===== config.mk =====
export PLATFORM = asap7
export DESIGN_NAME = mole_led_driver
export DESIGN_NICKNAME = d
export VERILOG_FILES = /design/src/rtl/mole_led_driver.sv
export SDC_FILE = /design/constraint.sdc
export NUM_CORES = 1
export LEC_CHECK = 0
export ABC_AREA = 1
export BUFFER_PORTS_ARGS = -buffer_cell BUFx3_ASAP7_75t_R
export CORE_ASPECT_RATIO = 0.75
export CORE_UTILIZATION = 40
export CORNER = WC
export CTS_BUF_LIST = BUFx4_ASAP7_75t_R BUFx8_ASAP7_75t_R BUFx16f_ASAP7_75t_R
export CTS_CLUSTER_SIZE = 24
export DETAILED_ROUTE_END_ITERATION = 16
export MAX_ROUTING_LAYER = M5
export PLACE_DENSITY = 0.57
export SYNTH_ARGS = -nofsm -noshare
export SYNTH_HDL_FRONTEND = slang
export SYNTH_SLANG_ARGS = --single-unit

===== constraint.sdc =====
# times in ps, capacitances in fF
create_clock -name clk -period 500 [get_ports clk]
set_input_delay 75 -clock clk [delete_from_list [all_inputs] [get_ports clk]]
set_output_delay 75 -clock clk [all_outputs]
set_load 1 [all_outputs]

===== src/rtl/mole_led_driver.sv =====
// Registered mole-position LED driver with per-LED hit flash and a game-over blink mode.
// All timers advance only on cycles where tick is high.
module mole_led_driver #(
  parameter int unsigned NUM_LEDS    = 8,
  parameter int unsigned NUM_SLOTS   = 2,
  parameter int unsigned POS_W       = 4,
  parameter int unsigned BLINK_TICKS = 4,
  parameter int unsigned FLASH_TICKS = 16
) (
  input  logic                       clk,
  input  logic                       rst,
  input  logic                       tick,
  input  logic [NUM_SLOTS*POS_W-1:0] mole_pos,
  input  logic                       hit_valid,
  input  logic [POS_W-1:0]           hit_pos,
  input  logic                       game_over,
  input  logic                       clear,
  output logic [NUM_LEDS-1:0]        leds,
  output logic                       flashing
);

  localparam int unsigned CNT_W = $clog2(FLASH_TICKS + 1);
  localparam int unsigned DIV_W = (BLINK_TICKS > 1) ? $clog2(BLINK_TICKS) : 1;

  typedef enum logic {
    ST_NORMAL,
    ST_GAME_OVER
  } state_t;

  state_t              r_state;
  state_t              w_state_nxt;
  logic [CNT_W-1:0]    r_cnt     [NUM_LEDS];
  logic [CNT_W-1:0]    w_cnt_nxt [NUM_LEDS];
  logic [DIV_W-1:0]    r_div;
  logic [DIV_W-1:0]    w_div_nxt;
  logic                r_phase;
  logic                w_phase_nxt;
  logic [NUM_LEDS-1:0] w_mole_map;
  logic [NUM_LEDS-1:0] w_hit_sel;
  logic [NUM_LEDS-1:0] w_leds_nxt;
  logic                w_flash_nxt;
  logic [NUM_LEDS-1:0] r_leds;
  logic                r_flashing;

  // Position decode: 0 and out-of-range positions match no LED.
  always_comb begin
    w_mole_map = '0;
    w_hit_sel  = '0;
    for (int unsigned i = 0; i < NUM_LEDS; i++) begin
      for (int unsigned k = 0; k < NUM_SLOTS; k++) begin
        if (mole_pos[k*POS_W +: POS_W] == POS_W'(i + 1)) w_mole_map[i] = 1'b1;
      end
      w_hit_sel[i] = hit_valid && (r_state == ST_NORMAL) && (hit_pos == POS_W'(i + 1));
    end
  end

  // game_over has priority over clear.
  always_comb begin
    w_state_nxt = r_state;
    if (game_over)  w_state_nxt = ST_GAME_OVER;
    else if (clear) w_state_nxt = ST_NORMAL;
  end

  always_comb begin
    w_div_nxt   = r_div;
    w_phase_nxt = r_phase;
    if (tick) begin
      if (r_div == DIV_W'(BLINK_TICKS - 1)) begin
        w_div_nxt   = '0;
        w_phase_nxt = ~r_phase;
      end else begin
        w_div_nxt = r_div + 1'b1;
      end
    end
  end

  // Counters are already zero while in GAME_OVER, so zeroing whenever the next
  // state is GAME_OVER is equivalent to zeroing only on entry.
  always_comb begin
    w_flash_nxt = 1'b0;
    for (int unsigned i = 0; i < NUM_LEDS; i++) begin
      w_cnt_nxt[i] = r_cnt[i];
      if (w_state_nxt == ST_GAME_OVER)    w_cnt_nxt[i] = '0;
      else if (w_hit_sel[i])              w_cnt_nxt[i] = CNT_W'(FLASH_TICKS);
      else if (tick && (r_cnt[i] != '0))  w_cnt_nxt[i] = r_cnt[i] - 1'b1;
      if (w_cnt_nxt[i] != '0) w_flash_nxt = 1'b1;
    end
  end

  // LED image uses the current registered mode/phase/counters; flashing uses post-update counters.
  always_comb begin
    w_leds_nxt = '0;
    for (int unsigned i = 0; i < NUM_LEDS; i++) begin
      if (r_state == ST_GAME_OVER) w_leds_nxt[i] = r_phase;
      else if (r_cnt[i] != '0)     w_leds_nxt[i] = r_phase;
      else                         w_leds_nxt[i] = w_mole_map[i];
    end
  end

  always_ff @(posedge clk or posedge rst) begin
    if (rst) begin
      r_state    <= ST_NORMAL;
      r_div      <= '0;
      r_phase    <= 1'b1;
      r_leds     <= '0;
      r_flashing <= 1'b0;
      for (int unsigned i = 0; i < NUM_LEDS; i++) r_cnt[i] <= '0;
    end else begin
      r_state    <= w_state_nxt;
      r_div      <= w_div_nxt;
      r_phase    <= w_phase_nxt;
      r_leds     <= w_leds_nxt;
      r_flashing <= w_flash_nxt;
      for (int unsigned i = 0; i < NUM_LEDS; i++) r_cnt[i] <= w_cnt_nxt[i];
    end
  end

  assign leds     = r_leds;
  assign flashing = r_flashing;

endmodule


==> results of run 1 <==
[metal layers]
metal | vias to the layer above | global-route usage [%]
M7 | - | -
M6 | 0 | -
M5 | 0 | 0.999
M4 | 8 | 1.79
M3 | 128 | 12.2
M2 | 2128 | 17.5
M1 | 1490 | -
[repair_timing]
item | in CTS | in global routing
hold buffers | 1 | 0
setup endpoints to repair | 0 | 1
resized for setup | 0 | 0
hold endpoints to repair | 1 | 0
setup buffers | 0 | 9
[synthesized netlist by cell type (6+ instances only)]
library cell   n
NAND2x2        8
NAND2x1       31
DFFASRHQNx1   53
OAI21x1       28
AOI21x1       33
INVx1         64
AOI211x1       8
OA21x2        15
NOR3x1         6
NAND3x1       14
AND3x1        10
NOR2x2         6
NOR2x1        81
XOR2x2         7
AO21x1         9
AND2x2        21
[worst max-delay path, stage by stage (launching register included)]
cell and delay (ps):
DFFASRHQNx1 122, NAND2x2 43, NOR2x1 42, AOI21x1 57
OA21x2 49, OAI21x1 19, NAND2x1 26, NOR2x1 21
NAND2x1 24, NOR2x1 27, NAND2x2 20
[sequential cells by signal (all words and copies together) (netlist names)]
| name | cells |
|---|---|
| flashing | 1 |
| leds | 8 |
| r_cnt | 40 |
| r_div | 2 |
| r_phase | 1 |
| r_state | 1 |
[report_power, final]
group,total [µW],internal (µW),switching [µW]
clock network,49.3,17.9,31.5
logic,108,50.0,57.6
registers,96.2,84.9,11.3
[metrics by stage]
stage	utilization, %	cell area (µm²)	std cells
finish	47.5	64.4	598
global route	47.5	64.4	598
CTS	47.0	63.6	589
detailed placement	46.4	62.8	580
global placement	46.4	62.8	580
floorplan	-	58.0	474
[worst max-delay path by stage]
stage,startpoint,endpoint,cells past startpoint
final,r_cnt[31],flashing,10
after floorplan,r_cnt[0],flashing,10
after detailed placement,r_cnt[1],flashing,10
after global placement,r_cnt[35],flashing,10
after global routing,r_cnt[11],flashing,10
after CTS,r_cnt[1],flashing,10
[logic make-up after synthesis]
logic type	after synthesis	synth area share, %
other	1	0.0785
DFF	53	36.1
buffers and inverters	75	6.60
and+or+nand+nor	182	32.9
xor gates and xnor gates	11	3.17
AOI/OAI and AO/OA	100	21.2
[cell type report]
type                    count  area, µm²  share of cell area, %
clock buffers               6      0.612                  0.951
clock inverters             2      0.117                  0.181
inverters                  68       3.05                   4.73
multi-input cells         293       31.9                   49.5
flip-flops and latches     53       20.1                   31.2
well taps                  74       2.16                   3.35
tie cells                  53       2.32                   3.60
repair buffers             49       4.14                   6.43
==> results.json, run 1 <==
{
  "yosys_warnings": 1,
  "hpwl_um": 807,
  "vias_per_cell": 6.28,
  "route.detailed.drc": 0,
  "cts_root_buf": "BUFx4",
  "grt_pass1_wl_um": 1650,
  "worstReg2RegEnd": "flashing",
  "cp.required_ps": 561,
  "final.min_clock_period_ps": 478,
  "hold_viol_final": 0,
  "cp_data_arrival_time_ps": 539,
  "gr-total-overflow": 0,
  "power_uw": 254,
  "ys_types": 32,
  "dp_slack_ps": 12.1,
  "synth.avg_cell_area_um2": 0.132,
  "synth_top_area_share_pct": 36.1,
  "route.m4.wl_um": 68,
  "hold_class": "primary input to asynchronous set/reset pin",
  "clock_latency_ps": 86,
  "synth-main-ff-cell": "DFFASRHQNx1",
  "finalSetupViolCount": 0,
  "dieArea_um2": 191,
  "numCtsBuffers": 5,
  "grt_max_degree": 37,
  "critPathMaxFanout": 6,
  "die_h_um": 12.2,
  "track_usage_pct": 8.67,
  "wl_m2_um": 479,
  "area_growth_pct": 15.6,
  "p_leak_uw": 0.676,
  "drt_iter0_markers": 96,
  "tightest_slew_ps": 150,
  "r2r_setup_slack_ps": 22,
  "synth_seq_area_share_pct": 36.1,
  "cts_tree": "done",
  "post-route-period-util_pct": 95.7,
  "route.m3.wl_um": 469,
  "setup_ws_ps": 21.7,
  "htreeDepth": 2,
  "grt_pass1_vias": 3342,
  "syn_inst": 422,
  "clk_pin_slew_ps": 44,
  "path_class": "register to register",
  "peakVddDrop_v": 0.00124,
  "layout-drive-gt1-share_pct": 24.2,
  "synth_area_leaders": "DFFASRHQNx1, NOR2x1, AOI21x1, OAI21x1, INVx1",
  "yosys.area.top_type": "DFFASRHQNx1",
  "antennaDiodeCount": 0,
  "final_nets": 541,
  "vias": 3754,
  "portBuffers": 26,
  "clock-sinks": 53,
  "rows": 37,
  "finalSetupTns_ps": 0,
  "status": "completed",
  "ios": 27,
  "top_layer": "M5",
  "drv_slew": 0,
  "cap_violations": 0,
  "layout.cells.most_common": "NOR2x1",
  "layout_common_cells": "NOR2x1, INVx1, DFFASRHQNx1, TIEHIx1, AOI21x1",
  "syn-cell-area_um2": 55.7,
  "routedWlPerCell_um": 1.72,
  "synth-seq-cells": 53,
  "worstReg2RegStart": "r_cnt[31]",
  "start_kind": "register",
  "p_per_area_nw_per_um2": 3940,
  "gp_congestion": 0.629,
  "die_w_um": 15.6,
  "drt_pass1_iterations": 2,
  "cts.path.max_buffers": 2,
  "core_region_area_um2": 135,
  "ff2ff_path_depth": 10,
  "start_util_pct": 41.1,
  "hold_slack_ps": 6.82,
  "fillers": 706,
  "async_flop_share_pct": 100,
  "slew_headroom_pct": 53.3,
  "end_kind": "register",
  "fin_worst_skew_ps": 5.34,
  "ant_nets": 0,
  "routed_wirelength_um": 1030,
  "fmax_mhz": 2090,
  "rsz0062_at_grt": "false"
}
(Power assumes the default switching activity.)
==> run 2, diff against run 1 <==
MAX_ROUTING_LAYER = not set   (was M5)
PLACE_DENSITY = not set   (was 0.57)
==> run 2 against run 1 <==
Critical path depth stayed put. Sequential power hardly changed. Setup slack worse by 4.3 ps. Hold slack better by 0.69 ps. Sequential cell count stayed put. Final area is 0.23% lower. Power is 0.13% higher. Maximum frequency is 0.90% lower. Core utilization is 0.11 points lower.
==> results.json, run 2 (synthesized netlist as in run 1, its figures left out) <==
{
  "status": "completed",
  "route.m4.wl_um": 65,
  "switching_share_pct": 40.5,
  "top_register": "r_cnt",
  "vias_per_cell": 6.24,
  "finalSetupTns_ps": 0,
  "gp_congestion": 0.562,
  "post_cts_resized": 0,
  "final_nets": 540,
  "peakVddDrop_v": 0.00134,
  "ios": 27,
  "multi_input_area_um2": 31.9,
  "final.min_clock_period_ps": 483,
  "cts.path.max_buffers": 2,
  "dieArea_um2": 191,
  "path_cells": "NAND2x1 > NOR2x2 > AOI21x1 > OA21x2 > NOR2x1 > AOI21x1 > NOR2x1 > NAND2x1 > NOR2x1 > NAND2x2",
  "clock-sinks": 53,
  "routedWlPerCell_um": 1.75,
  "htreeDepth": 2,
  "crit_family": "simple AND/OR/NAND/NOR gates",
  "clk_pin_slew_ps": 47,
  "tightest_slew_ps": 148,
  "cp.required_ps": 563,
  "cp.buffers_inverters": 0,
  "cp_data_arrival_time_ps": 546,
  "path_class": "register to register",
  "grt_max_degree": 35,
  "start_kind": "register",
  "fmax_mhz": 2070,
  "hold_slack_ps": 7.52,
  "cts_tree": "done",
  "rsz0062_at_grt": "false",
  "post-route-period-util_pct": 96.5,
  "layout.cells.most_common": "NOR2x1",
  "wl_m2_um": 480,
  "routed_wirelength_um": 1040,
  "cap_violations": 0,
  "drt_pass1_iterations": 3,
  "ant_nets": 0,
  "p_switching_uw": 103,
  "final_cell_area_um2": 64.2,
  "slew_headroom_pct": 53.6,
  "path_common_cell": "NOR2x1",
  "hold_viol_final": 0,
  "p_int_uw": 151,
  "layout_common_cells": "NOR2x1, INVx1, DFFASRHQNx1, TIEHIx1, AOI21x1",
  "seq_area_um2": 20.1,
  "grt_pass1_wl_um": 1670,
  "route.detailed.drc": 0,
  "p_leak_uw": 0.671,
  "seqPwrFrac_pct": 37.8,
  "drv_slew": 0,
  "track_usage_pct": 6.89,
  "utilization_pct": 47.4,
  "route.m3.wl_um": 482,
  "core_region_area_um2": 135,
  "gr-total-overflow": 0,
  "clock_latency_ps": 89,
  "cpPeakStageDelay_ps": 119,
  "grt_pass1_vias": 3472,
  "cts_root_buf": "BUFx4",
  "top_layer": "M5",
  "p_per_area_nw_per_um2": 3960,
  "drt_iter0_markers": 83,
  "hold_class": "primary input to asynchronous set/reset pin",
  "hpwl_um": 817,
  "die_h_um": 12.2,
  "die_w_um": 15.6,
  "vias": 3725,
  "numCtsBuffers": 5,
  "slowest_stage": "DFFASRHQNx1",
  "fin_worst_skew_ps": 6.03,
  "portBuffers": 26,
  "area_growth_pct": 15.3,
  "finalSetupViolCount": 0,
  "p_comb_share_pct": 42.7,
  "layout-drive-gt1-share_pct": 24.1,
  "start_util_pct": 41.1,
  "fillers": 716,
  "rows": 37,
  "largest_register_ffs": 40,
  "end_kind": "register",
  "antennaDiodeCount": 0,
  "place_area_um2": 63.0,
  "pwr-share-clk_pct": 19.5,
  "critPathMaxFanout": 8
}
run 2: changes by cell type in the layout (fill, tap and decap cells not counted), sizes merged:
cell,before,now
BUF,55,53
INV,70,71
run 2: layer usage:
metal	vias to the layer above	track usage [%]
M4	11	1.85
M5	0	1.58
M6	0	0
M3	132	12.7
M1	1488	-
M7	-	0
M2	2094	17.7
run 2: path summary, 6_finish.rpt:
| path | cells past startpoint | slack (ps) | from | end |
|---|---|---|---|---|
| max | 10 | 17 | r_cnt[3] | flashing |
| max reg2reg | 10 | 17 | r_cnt[3] | flashing |
| min in group clk | 3 | 21 | mole_pos[2] | leds[0] |
| min | 2 | 8 | rst | r_cnt[37] |
| min reg2reg | 1 | 119 | r_div[1] | r_div[1] |
| max in group asynchronous | 3 | 343 | rst | r_cnt[33] |
run 2: power groups by stage:
stage                     Combinational [µW]  Sequential, µW  Clock, µW
after floorplan                         86.3            95.1          0
final                                    109            96.0       49.6
after detailed placement                 107            98.6          0
after global placement                   107            98.3          0
after CTS                                108            96.3       50.6
after global routing                     115            97.2       53.7
run 2: repair_timing:
action                                 CTS  global route
setup endpoints to repair                0             1
hold buffers                             0             0
setup buffers                            0             7
endpoints found under the hold margin    0             0
run 2: final cells by class:
class / count / share of cell area, %
clock buffer: 5 / 0.795
clock inverter: 3 / 0.318
inverter: 68 / 4.74
multi-input combinational: 293 / 49.6
sequential: 53 / 31.3
tap: 74 / 3.36
tie: 53 / 3.61
timing repair buffer: 48 / 6.24
run 2: worst register-to-register path: cells and delay by family (launching register included):
kind | cells | stage delay, ps
AND/OR/NAND/NOR | 7 | 190
AO/OA/AOI/OAI | 3 | 149
flip-flops | 1 | 119
run 2: per-stage QoR:
| stage | cells | power (µW) | setup slack (ps) |
|---|---|---|---|
| finish | 597 | 254 | 17.3 |
| detailed placement | 582 | 206 | 7.63 |
| global placement | 582 | 205 | 13.4 |
| CTS | 590 | 255 | 0.731 |
| global route | 597 | 266 | 3.63 |
| floorplan | 474 | 181 | 39.8 |
